## src/rtl/particle_plotter.sv

```systemverilog
// Frame-buffer write stage: clears the buffer once per frame, then
// plots a clipped SPRITE x SPRITE square per accepted particle.
module particle_plotter #(
  parameter int          H_RES       = 320,
  parameter int          V_RES       = 180,
  parameter int          ADDR_W      = 16,
  parameter int          SPRITE      = 2,
  parameter logic [15:0] CLEAR_COLOR = 16'h0000
) (
  input  logic              clk_in,
  input  logic              rst_in,
  input  logic              frame_start_in,
  input  logic              valid_in,
  output logic              ready_out,
  input  logic [15:0]       x_in,
  input  logic [15:0]       y_in,
  input  logic [15:0]       color_in,
  output logic [ADDR_W-1:0] fb_addr_out,
  output logic [15:0]       fb_data_out,
  output logic              fb_we_out,
  output logic              clear_done_out,
  output logic [15:0]       dropped_count_out
);

  typedef enum logic [1:0] {IDLE, CLEAR, PLOT} state_t;

  localparam int NPIX = H_RES * V_RES;
  localparam logic [ADDR_W-1:0] LAST = ADDR_W'(NPIX - 1);
  localparam logic [2:0] SLAST = 3'(SPRITE - 1);

  state_t state, state_n;
  logic [15:0] px, py, pcol, px_n, py_n, pcol_n;
  logic [2:0] dx, dy, dx_n, dy_n;
  logic pending, pending_n;
  logic [ADDR_W-1:0] addr_n;
  logic [15:0] data_n, drop_n;
  logic we_n, done_n, start_clr;

  logic in_plot, last_px, on_screen;
  logic [2:0] sdx, sdy;
  logic [16:0] tx, ty;
  logic [ADDR_W-1:0] pix_addr, clr_next;
  logic [15:0] pix_col;

  assign ready_out = rst_in && state == IDLE && !frame_start_in;

  // Offsets shown on the outputs lead the state by one: the pixel
  // computed here is the one registered at the coming edge.
  assign in_plot = state == PLOT;
  assign last_px = dx == SLAST && dy == SLAST;
  assign sdx = (dx == SLAST) ? 3'd0 : dx + 3'd1;
  assign sdy = (dx == SLAST) ? dy + 3'd1 : dy;
  assign tx = in_plot ? {1'b0, px} + {14'd0, sdx} : {1'b0, x_in};
  assign ty = in_plot ? {1'b0, py} + {14'd0, sdy} : {1'b0, y_in};
  assign on_screen = tx < 17'(H_RES) && ty < 17'(V_RES);
  assign pix_addr = ADDR_W'(ty) * ADDR_W'(H_RES) + ADDR_W'(tx);
  assign pix_col = in_plot ? pcol : color_in;
  assign clr_next = fb_addr_out + ADDR_W'(1);

  always_comb begin
    state_n   = state;
    px_n      = px;
    py_n      = py;
    pcol_n    = pcol;
    dx_n      = dx;
    dy_n      = dy;
    pending_n = pending;
    addr_n    = fb_addr_out;
    data_n    = fb_data_out;
    drop_n    = dropped_count_out;
    we_n      = 1'b0;
    done_n    = 1'b0;
    start_clr = 1'b0;
    unique case (state)
      IDLE: begin
        if (frame_start_in) begin
          start_clr = 1'b1;
        end else if (valid_in) begin
          px_n   = x_in;
          py_n   = y_in;
          pcol_n = color_in;
          if (!on_screen) begin
            if (dropped_count_out != 16'hFFFF)
              drop_n = dropped_count_out + 16'd1;
          end else begin
            state_n = PLOT;
            dx_n    = 3'd0;
            dy_n    = 3'd0;
            we_n    = 1'b1;
            addr_n  = pix_addr;
            data_n  = pix_col;
          end
        end
      end
      CLEAR: begin
        if (frame_start_in) begin
          start_clr = 1'b1;
        end else if (fb_addr_out == LAST) begin
          state_n = IDLE;
        end else begin
          we_n   = 1'b1;
          addr_n = clr_next;
          data_n = CLEAR_COLOR;
          done_n = clr_next == LAST;
        end
      end
      PLOT: begin
        pending_n = pending || frame_start_in;
        if (last_px) begin
          state_n   = IDLE;
          start_clr = pending_n;
          pending_n = 1'b0;
        end else begin
          dx_n = sdx;
          dy_n = sdy;
          if (on_screen) begin
            we_n   = 1'b1;
            addr_n = pix_addr;
            data_n = pix_col;
          end
        end
      end
      default: state_n = IDLE;
    endcase
    if (start_clr) begin
      state_n = CLEAR;
      drop_n  = 16'd0;
      we_n    = 1'b1;
      addr_n  = '0;
      data_n  = CLEAR_COLOR;
      done_n  = LAST == '0;
    end
  end

  always_ff @(posedge clk_in or negedge rst_in) begin
    if (!rst_in) begin
      state             <= IDLE;
      px                <= '0;
      py                <= '0;
      pcol              <= '0;
      dx                <= '0;
      dy                <= '0;
      pending           <= 1'b0;
      fb_addr_out       <= '0;
      fb_data_out       <= '0;
      fb_we_out         <= 1'b0;
      clear_done_out    <= 1'b0;
      dropped_count_out <= '0;
    end else begin
      state             <= state_n;
      px                <= px_n;
      py                <= py_n;
      pcol              <= pcol_n;
      dx                <= dx_n;
      dy                <= dy_n;
      pending           <= pending_n;
      fb_addr_out       <= addr_n;
      fb_data_out       <= data_n;
      fb_we_out         <= we_n;
      clear_done_out    <= done_n;
      dropped_count_out <= drop_n;
    end
  end

endmodule

```

## config.mk

```make
export PLATFORM = ihp-sg13g2
export DESIGN_NAME = particle_plotter
export DESIGN_NICKNAME = d
export VERILOG_FILES = /design/src/rtl/particle_plotter.sv
export SDC_FILE = /design/constraint.sdc
export NUM_CORES = 1
export LEC_CHECK = 0
export BUFFER_PORTS_ARGS = -buffer_cell sg13g2_buf_2
export CELL_PAD_IN_SITES_DETAIL_PLACEMENT = 0
export CELL_PAD_IN_SITES_GLOBAL_PLACEMENT = 1
export CORE_UTILIZATION = 51
export DETAILED_ROUTE_END_ITERATION = 8
export GPL_ROUTABILITY_DRIVEN = 0
export PLACE_DENSITY_LB_ADDON = 0.2
export REMOVE_ABC_BUFFERS = 1
export SLEW_MARGIN = 15
export SYNTH_ARGS = -nofsm -noshare
export SYNTH_HDL_FRONTEND = slang
export SYNTH_SLANG_ARGS = --single-unit
export TNS_END_PERCENT = 10
```

## constraint.sdc

```tcl
create_clock -name clk_in -period 7.1 [get_ports clk_in]
set_input_delay 1.42 -clock clk_in [delete_from_list [all_inputs] [get_ports clk_in]]
set_output_delay 1.42 -clock clk_in [all_outputs]
set_load 0.1 [all_outputs]
```

# [Word level (Yosys, flattened, before mapping)]
# Index checks and enable logic that the tools add are counted.
[op_classes] mul=1 n_reduce_logical=18 eq_ne=21 muxes=58 magnitude_cmp=2 bitwise_logic=1 n_addsub=7
[op_table] operator="16-bit two-way mux" n=21
[op_table] operator="16-bit one-hot mux with 3 select lines" n=2
[op_table] operator="16-bit by 3-bit adder with 17-bit output" n=2
[op_table] operator="17-bit two-way mux" n=2
[op_table] operator="16-bit by 1-bit adder with 16-bit output (second input constant)" n=2
[op_table] operator="16-bit == test (second input constant)" n=2
[op_table] operator="3-bit two-way mux" n=7
[op_table] operator="3-bit != test (second input constant)" n=7
[op_table] operator="17-bit by 8-bit < comparator with 1-bit output (second input constant)" n=1
[op_table] operator="17-bit by 9-bit < comparator with 1-bit output (second input constant)" n=1
[op_table] operator="16-bit adder" n=1
[op_table] operator="16-bit by 3-bit multiplier with 10-bit output (second input constant)" n=1
[op_table] operator="16-bit != test (second input constant)" n=1
[op_table] operator="1-bit two-way mux" n=14
[op_table] operator="2-bit two-way mux" n=7
[op_table] operator="3-bit one-hot mux with 2 select lines" n=2
[op_table] operator="6-bit AND reduction" n=2
[op_table] operator="2-bit != test (second input constant)" n=5
[op_table] operator="5-bit AND reduction" n=2
[op_table] operator="2-bit nonzero test" n=4
[op_table] operator="3-bit by 1-bit adder with 3-bit output (second input constant)" n=2
[op_table] operator="3-bit by 1-bit == test with 1-bit output (second input constant)" n=2
[op_table] operator="2-bit one-hot mux with 3 select lines" n=1
[op_table] operator="1-bit logical AND" n=4
[op_table] operator="13 further kinds" n=13
[word_totals] out_inout_bits=51 register_bits=107 elab_cells=120

# [Depth between registers and ports, before layout]
# Gate-level depths: netlist of run 1.
[logic_depth] word_depth=11 depth_mapped=20 mapped_depth_nobuf=14

# [Worst setup path after synthesis of run 1]
# OpenSTA, ideal clock, no wires.
[synth_path] path_type="input to output" startpoint="in frame_start_in" endpoint="out ready_out" required_time_ps=5680 path_buffers=0 cell_stages=2 slack_ps=3780 arrival_time_ps=1900 cell_sequence="nor3_1 > and2_1"
[synth_via] elab_chain_len=2
[synth_rtl] element="start, declared" line="12" rtl="input logic frame_start_in,"
[synth_rtl] element="1-bit logical NOT" line="45" rtl="assign ready_out = rst_in && state == IDLE && !frame_start_in;"
[synth_rtl] element="1-bit logical AND" line="45"
[synth_rtl] element="end, declared" line="14" rtl="output logic ready_out,"
# Every way passes these cells.

# [Worst setup path in the final report of run 1]
[layout_path] startpoint="reg dx[1]" endpoint="reg fb_data_out[13]"
[layout_via] elab_chain_len=11 word_cells_on_any_way=27
[layout_rtl] element="start, declared" line="33" rtl="logic [2:0] dx, dy, dx_n, dy_n;"
[layout_rtl] element="start signal, assigned" line="154" rtl="dx <= dx_n;"
[layout_rtl] element="3-bit by 1-bit adder with 3-bit output or 3-bit by 1-bit == test with 1-bit output (tied branches)" line="51, 50, 52"
[layout_rtl] element="3-bit two-way mux, on equally long branches" line="51, 52"
[layout_rtl] element="16-bit by 3-bit adder with 17-bit output, on equally long branches" line="53, 54"
[layout_rtl] element="17-bit two-way mux, on equally long branches" line="53, 54"
[layout_rtl] element="17-bit by 9-bit < comparator with 1-bit output or 17-bit by 8-bit < comparator with 1-bit output (tied branches)" line="55" rtl="assign on_screen = tx < 17'(H_RES) && ty < 17'(V_RES);"
[layout_rtl] element="1-bit logical AND" line="55"
[layout_rtl] element="16-bit two-way mux (3 in a row)"
[layout_rtl] element="16-bit one-hot mux with 3 select lines"
[layout_rtl] element="16-bit two-way mux" line="125" rtl="if (start_clr) begin"
[layout_rtl] element="end signal, assigned" line="158" rtl="fb_data_out <= data_n;"
[layout_rtl] element="end, declared" line="19" rtl="output logic [15:0] fb_data_out,"
# Parallel ways exist; a longest one is shown, timed or not. The select of a mux whose other input is x is not followed.
# A chain may end at the register's enable or synchronous reset.

==> results of run 1 <==
[flip-flops by register name, summed over array words and instances, names as in the netlist, 2 cells and up]
signal	count
pcol	16
state	2
fb_data_out	16
py	16
dropped_count_out	16
dx	3
dy	3
px	16
fb_addr_out	16
[stage by stage]
stage	instance area [sq um]	utilization [%]	std cells	hold slack, ns
2_1_floorplan	13100	-	853	0.262
3_3_place_gp	14600	54.6	1030	0.284
3_5_place_dp	14600	54.6	1030	0.285
4_1_cts	15400	57.5	1052	0.295
5_1_grt	15400	57.5	1052	0.310
6_report	15400	57.5	1052	0.293
[routing by layer]
metal,part of all wire [%],vias to the layer above
Metal1,-,3597
Metal2,51,3164
Metal3,45,148
Metal4,3.5,0
Metal5,0,-
[final timing paths]
check,from,endpoint,depth (start not counted),slack (ns)
min reg2reg,pending,pending,2,0.29
min in group asynchronous,rst_in,px[15],1,1.36
min,pending,pending,2,0.29
max in group asynchronous,rst_in,fb_data_out[10],5,4.83
max reg2reg,dx[1],fb_data_out[13],17,3.46
max,dx[1],fb_data_out[13],17,3.46
[Yosys cell counts (all sizes together)]
library cell and instances:
or4 9, nand3b 5, and4 4, inv 35
a221oi 22, and2 27, or2 8, o21ai 73
nand2b 20, nor2 91, mux2 72, xnor2 54
and3 6, nand3 34, dfrbpq 107, mux4 1
buf 85, nand4 12, a21oi 94, a21o 18
xor2 13, nor2b 11, or3 3, nor3 36
nand2 55, nor4 16, a22oi 27
[kinds of logic after synthesis]
group                     count (synthesis)  synth area share [%]
AOI/OAI and AO/OA                       234                  17.0
xor gates and xnor gates                 67                  7.00
buffers and inverters                   120                  6.85
DFF                                     107                  37.7
muxes                                    73                  9.67
and+or+nand+nor                         337                  21.8
[worst reg2reg max path: stages (launching register included)]
cell	delay, ns
dfrbpq_1	0.22
buf_1	0.17
nor2_1	0.07
o21ai_1	0.15
nand4_1	0.36
nor4_1	0.51
nand4_1	0.32
xor2_1	0.12
o21ai_1	0.10
or4_1	0.18
or4_1	0.25
a21oi_2	0.17
nand2b_1	0.21
buf_1	0.18
buf_1	0.17
buf_1	0.19
a21oi_1	0.08
a21oi_1	0.07
[power breakdown]
group	internal [mW]	switching, mW
sequential	0.895	0.0421
combinational	0.104	0.155
clock	0.340	0.177
total	1.34	0.374
[layout make-up]
type / count / share of cell area [%]
repair buffers: 177 / 9.55
clock inverters: 5 / 0.177
multi-input cells: 711 / 50.1
flip-flops and latches: 107 / 34.1
clock buffers: 17 / 4.87
inverters: 35 / 1.25
==> results.ini, run 1 <==
[run_status]
outcome=complete, but fails checks
violations=fanout limit

[logic_synthesis]
ys_top_cells_by_area=dfrbpq_1 38%, mux2_1 9.4%, a21oi_1 6.0%
syn_avg_cell_area_sq_um=14.8
yosysTopAreaCellShare_pct=37.7
ys.warnings.count=1
ys_ff_latch=107
synth-seq-area-share_pct=37.7
yosys.area.top_type=dfrbpq_1
netlist_instances=938
yosys.cell_types.count=37
syn_area_sq_um=13900

[final_layout]
layout_common_cells=107 x dfrbpq_1, 102 x buf_2, 92 x a21oi_1, 89 x nor2_1, 75 x buf_1
final_common_cell=dfrbpq_1
insertedDiodeCount=0
area_delta_synth_final_pct=10.7
nNetsFinal=1101
fillers=1472
drive_gt1_share_pct=12.5
multiInputGateArea_sq_um=7710
seqCellArea_sq_um=5240

[clock_network]
cts_tree=built
cts_root_buf=buf_8
post-cts-setup-buffers=0
htreeDepth=4
cts.clk_slew.worst_paths_ns=0.03
cts_buffers=17
hold_buffers=0
clk_path_buf_depth=2
insertion_delay_ns=0.32
cts_resized=0
clock_sinks=107

[setup_path]
cp.required_ns=7.28
path_delay_family=simple AND/OR/NAND/NOR gates
worstPathMaxFanout=8
critical_path.most_common_cell=buf_1
crit_path_max_incr_delay_ns=0.50
cp_slowest_cell=nor4_1
start_kind=flip-flop
worstPathCellList=buf_1 -> nor2_1 -> o21ai_1 -> nand4_1 -> nor4_1 -> nand4_1 -> xor2_1 -> o21ai_1 -> or4_1 -> or4_1 -> a21oi_2 -> nand2b_1 -> buf_1 -> buf_1 -> buf_1 -> a21oi_1 -> a21oi_1
worst-path-buf-inv=4
critPathCaptureType=flip-flop
crit_type=flip-flop to flip-flop
arrival_ns=3.81

[run]
drv_cap=0

[die]
taps=0
dieArea_sq_um=40000
die_w_microns=200
coreArea_sq_um=26800
die_y_microns=200
design.portCount=103
initial_utilization_pct=52.0
std_cell_rows=43

[global_route]
gr-usage-metal4_pct=0.476
grt_util_metal2_pct=23.2
grt_pass1_vias=7003
grt_antenna_before_repair=0
grt_most_used_layer=Metal2
overflow=0
grt_max_degree=17
grtUsageTotal_pct=9.60
grt_pass1_wl_microns=45100
use_metal3_pct=15.5

[sta]
fin_crit_sh_pct=51.2
rsz0062_at_grt=false
fmax_ghz=0.275
fin_crit_ns=3.64
tightest_slew_ns=0.486
fin_ws_ns=3.46
drv_fanout=1
final.setup.tns_ns=0
maxSlewHeadroom_pct=80.6
final-hold-violation-count=0
slew_viol_final=0
setup_viol=0
fin_skew_ns=0.0237

[power_and_ir_drop]
ir_drop_uv=2330
power.density_nw_per_um2=111
finalPower_mw=1.71
p_leak_nw=796

[routing]
vias_per_cell=6.57
drc=0
detail_route.wl_per_cell_microns=27.1
drt_iter0_drc=451
vias=6909
ant_nets=0
wl_metal2_microns=14600
first_pass_iters=4
wl_metal3_microns=12900
wl_microns=28500
wl_metal4_microns=996

[placed_design]
place_ws_ns=3.49
portBuffers=102
dpl.hpwl_microns=22700

[min_path]
hp-class=flip-flop to flip-flop

No activity file was read; power rests on OpenSTA's default activity.
==> run 2: changes to the inputs <==
Settings changed: CORE_UTILIZATION 51 to 42.
Clock period 7.1 ns to 3 ns, I/O delays scaled along.
==> results.ini, run 2 (synthesized netlist as in run 1, its figures left out) <==
[global_route]
grt_util_metal2_pct=20.4
grt_most_used_layer=Metal2
grt_antenna_before_repair=0
grt_pass1_vias=7102
gr-usage-metal4_pct=0
grtUsageTotal_pct=8.36
grt_max_degree=17
use_metal3_pct=13.7
grt_pass1_wl_microns=46400
overflow=0

[placed_design]
placedCellCount=1053
place_area_sq_um=14800
place_ws_ns=0.0372
portBuffers=102
dpl.hpwl_microns=23700

[power_and_ir_drop]
swShare_pct=22.3
p_int_mw=3.19
power.density_nw_per_um2=259
power_switching_uw=919
power_frac_seq_pct=53.9
p_comb_share_pct=15.9
ir_drop_uv=8300
p_leak_nw=1090
power_frac_clock_pct=30.2
finalPower_mw=4.11

[sta]
maxSlewHeadroom_pct=86.3
final-hold-violation-count=0
slew_viol_final=0
drv_fanout=1
tightest_slew_ns=0.344
fin_crit_ns=2.90
fin_skew_ns=0.0178
fin_ws_ns=0.0953
fin_crit_sh_pct=96.8
fmax_ghz=0.344
setup_viol=0

[die]
coreArea_sq_um=32200
die_y_microns=217
taps=0
die_w_microns=217
design.portCount=103
std_cell_rows=47
dieArea_sq_um=47100
initial_utilization_pct=43.1

[routing]
drt_iter0_drc=321
wl_microns=30100
first_pass_iters=5
ant_nets=0
drc=0
vias=7120
detail_route.wl_per_cell_microns=27.2
vias_per_cell=6.43

[final_layout]
area_delta_synth_final_pct=14.4
stdcell_count=1107
insertedDiodeCount=0
final_common_cell=buf_2
fillers=1953
nNetsFinal=1156
layout_common_cells=122 x buf_2, 108 x buf_1, 104 x dfrbpq_1, 89 x a21oi_1, 89 x nor2_1
drive_gt1_share_pct=14.9
final_area_sq_um=15900
final_core_utilization_pct=49.3

[setup_path]
worstPathCellList=buf_2 -> nand2b_2 -> nor4_2 -> or4_1 -> buf_1 -> nand3_1 -> a21oi_2 -> o21ai_1 -> a221oi_1 -> nor4_1 -> or4_1 -> nand3_1 -> buf_4 -> a221oi_1 -> or4_1 -> or4_1 -> nand3_1
worstPathMaxFanout=8
arrival_ns=3.08
critPathCaptureType=flip-flop
critical_path.most_common_cell=or4_1
cp.required_ns=3.18
crit_type=flip-flop to flip-flop
path_delay_family=simple AND/OR/NAND/NOR gates
cp_slowest_cell=nand3_1
worst-path-buf-inv=3
start_kind=flip-flop
crit_path_max_incr_delay_ns=0.27

[run_status]
outcome=complete, but fails checks
violations=fanout limit

[clock_network]
cts_root_buf=buf_8
cts_buffers=17
hold_buffers=0
htreeDepth=4
clock_sinks=107
cts.clk_slew.worst_paths_ns=0.03
cts_tree=built
clk_path_buf_depth=2
insertion_delay_ns=0.31

[run]
drv_cap=0

[min_path]
hp-class=flip-flop to flip-flop

[run 2: per-stage QoR]
step / hold slack (ns) / TNS (ns)
2_1_floorplan: 0.262 / -25.59
3_3_place_gp: 0.273 / 0
3_5_place_dp: 0.275 / 0
4_1_cts: 0.284 / 0
5_1_grt: 0.309 / -0.663
6_report: 0.290 / 0
[run 2: final timing paths]
check,from,to,slack (ns),depth (start not counted)
setup / recovery,dx[1],fb_addr_out[14],0.1,17
min in group asynchronous,rst_in,px[13],0.61,1
hold / removal,pending,pending,0.29,2
hold reg to reg,pending,pending,0.29,2
setup reg to reg,dx[1],fb_addr_out[14],0.1,17
max in group asynchronous,rst_in,dropped_count_out[7],1.53,5
[run 2: repair_timing]
item | 4_1_cts | 5_1_grt
resized for setup | 0 | 17
setup endpoints to repair | 0 | 45
setup buffers | 0 | 32
[run 2: cell type report]
class	instances	area, sq um	share of cell area [%]
flip-flops and latches	107	5250	33.0
clock inverters	5	27.2	0.171
multi-input cells	711	7760	48.8
repair buffers	232	1930	12.1
clock buffers	17	749	4.71
inverters	35	192	1.21
[run 2: routing by layer]
| metal | up-vias | routed length [microns] |
|---|---|---|
| Metal5 | - | 0 |
| Metal4 | 0 | 654 |
| Metal3 | 130 | 13800 |
| Metal1 | 3708 | - |
| Metal2 | 3282 | 15700 |
[run 2: worst register-to-register path, delay by kind of cell (launching register included)]
family | cells | stage delay [ns]
flip-flops | 1 | 0.21
AO/OA/AOI/OAI | 4 | 0.55
buffers and inverters | 3 | 0.33
AND/OR/NAND/NOR | 10 | 1.69
[run 2: power by group through the flow]
stage / registers (mW) / logic [mW] / clock network [mW]
6_report: 2.22 / 0.652 / 1.24
5_1_grt: 2.23 / 0.716 / 1.32
4_1_cts: 2.22 / 0.625 / 1.27
3_5_place_dp: 2.23 / 0.622 / 0
3_3_place_gp: 2.23 / 0.620 / 0
2_1_floorplan: 2.29 / 0.359 / 0
==> run 3: changes to the inputs <==
Settings changed: MAX_ROUTING_LAYER from default to Metal4.
==> results.ini, run 3 (synthesized netlist as in run 1, its figures left out) <==
[setup_path]
rr_endpoint=fb_addr_out[14]
critPathCaptureType=flip-flop
reg2reg_depth=16
cp.required_ns=3.18
crit_type=flip-flop to flip-flop
regToRegSetupSlack_ns=0.14
crit_start=dy[1]
arrival_ns=3.04
rr_startpoint=dy[1]
start_kind=flip-flop
worstPathMaxFanout=8
crit_end=fb_addr_out[14]

[run]
drv_cap=0

[sta]
fin_crit_sh_pct=95.5
drv_fanout=1
final-hold-violation-count=0
slew_viol_final=0
fin_skew_ns=0.0158
fin_crit_ns=2.86
setup_viol=0
tightest_slew_ns=0.347
maxSlewHeadroom_pct=86.2
final.setup.tns_ns=0
fmax_ghz=0.349

[final_layout]
fillers=1956
seqCellArea_sq_um=5250
layout_common_cells=120 x buf_2, 104 x dfrbpq_1, 98 x buf_1, 89 x nor2_1, 88 x a21oi_1
final_common_cell=buf_2
insertedDiodeCount=0
nNetsFinal=1145
drive_gt1_share_pct=14.8
multiInputGateArea_sq_um=7750
area_delta_synth_final_pct=13.8

[die]
initial_utilization_pct=43.1
die_y_microns=217
dieArea_sq_um=47100
design.portCount=103
coreArea_sq_um=32200
std_cell_rows=47
die_w_microns=217
taps=0

[run_status]
violations=fanout limit
outcome=complete, but fails checks

[global_route]
grt_pass1_vias=7118
grt_antenna_before_repair=0
grtUsageTotal_pct=11.6
grt_max_degree=17
grt_pass1_wl_microns=46600
overflow=0

[clock_network]
clock_sinks=107
cts.clk_slew.worst_paths_ns=0.03
cts_buffers=17
htreeDepth=4
clk_path_buf_depth=2
insertion_delay_ns=0.31
cts_root_buf=buf_8
cts_tree=built

[power_and_ir_drop]
finalPower_mw=4.11
power_frac_seq_pct=54.0
power_frac_clock_pct=30.2
power_switching_uw=915
ir_drop_uv=9550
power.density_nw_per_um2=260
swShare_pct=22.3
p_leak_nw=1100
p_comb_share_pct=15.8
p_int_mw=3.19

[routing]
vias=7040
wl_microns=29900
drt_iter0_drc=339
first_pass_iters=5
drc=0
wl_metal3_microns=13700
vias_per_cell=6.42
wl_metal2_microns=15500
ant_nets=0
detail_route.wl_per_cell_microns=27.3
wl_metal4_microns=687

[min_path]
whs_path_depth=2
hp-class=flip-flop to flip-flop

[placed_design]
portBuffers=102
dpl.hpwl_microns=23700

[run 3: cell count changes in the layout (fill, tap and decap cells not counted), sizes merged]
cell,before,now
buf,249,238
[run 3: worst min-delay path by stage]
| stage | startpoint | endpoint | slack (ns) |
|---|---|---|---|
| floorplan | pending | pending | 0.26 |
| global placement | pending | pending | 0.27 |
| detailed placement | pending | pending | 0.27 |
| CTS | pending | pending | 0.28 |
| global route | pending | pending | 0.31 |
| finish | pending | pending | 0.29 |
[run 3: timing repair]
action / CTS / global route
endpoints found under the hold margin: 0 / 0
gates resized for setup: 0 / 12
hold buffers: 0 / 0
setup endpoints to repair: 0 / 45
setup buffers: 0 / 21
[run 3: layout make-up]
class,count,share of cell area [%]
Multi-Input combinational cell,711,49.0
Sequential cell,107,33.2
Timing Repair Buffer,221,11.7
Clock buffer,17,4.74
Inverter,35,1.22
Clock inverter,5,0.172
[run 3: critical path, cell delays in order, from the launching register on]
cell and delay, ns:
dfrbpq_1 0.26, inv_1 0.12, a221oi_1 0.15, or4_1 0.31
o21ai_1 0.12, buf_2 0.12, a221oi_1 0.10, a221oi_1 0.22
buf_1 0.11, o21ai_1 0.10, a221oi_1 0.29, nor2_2 0.08
xnor2_1 0.15, a221oi_1 0.11, or4_1 0.24, or4_1 0.21
nand3_1 0.05
[run 3: metrics by stage]
stage / setup slack (ns) / cells / hold WS (ns) / area [sq um] / utilization, %
final: 0.135 / 1096 / 0.289 / 15800 / 49.1
after CTS: 0.0276 / 1075 / 0.284 / 15600 / 48.4
after detailed placement: 0.0372 / 1053 / 0.275 / 14800 / 46.0
after global placement: 0.0676 / 1053 / 0.273 / 14800 / 46.0
after global routing: -0.0196 / 1096 / 0.309 / 15800 / 49.1
after floorplan: -0.836 / 853 / 0.262 / 13100 / -
[run 3: power groups by stage]
| stage | logic [mW] | clock network, mW | registers [mW] |
|---|---|---|---|
| 6_report | 0.649 | 1.24 | 2.22 |
| 5_1_grt | 0.715 | 1.32 | 2.23 |
| 4_1_cts | 0.625 | 1.27 | 2.22 |
| 3_5_place_dp | 0.622 | 0 | 2.23 |
| 3_3_place_gp | 0.620 | 0 | 2.23 |
| 2_1_floorplan | 0.359 | 0 | 2.29 |
[run 3: per-layer routing]
| layer | vias up | share of wire, % | track usage, % |
|---|---|---|---|
| Metal1 | 3680 | - | - |
| Metal2 | 3244 | 52 | 20.6 |
| Metal3 | 116 | 46 | 13.6 |
| Metal4 | 0 | 2.3 | 0 |
| Metal5 | - | 0 | - |
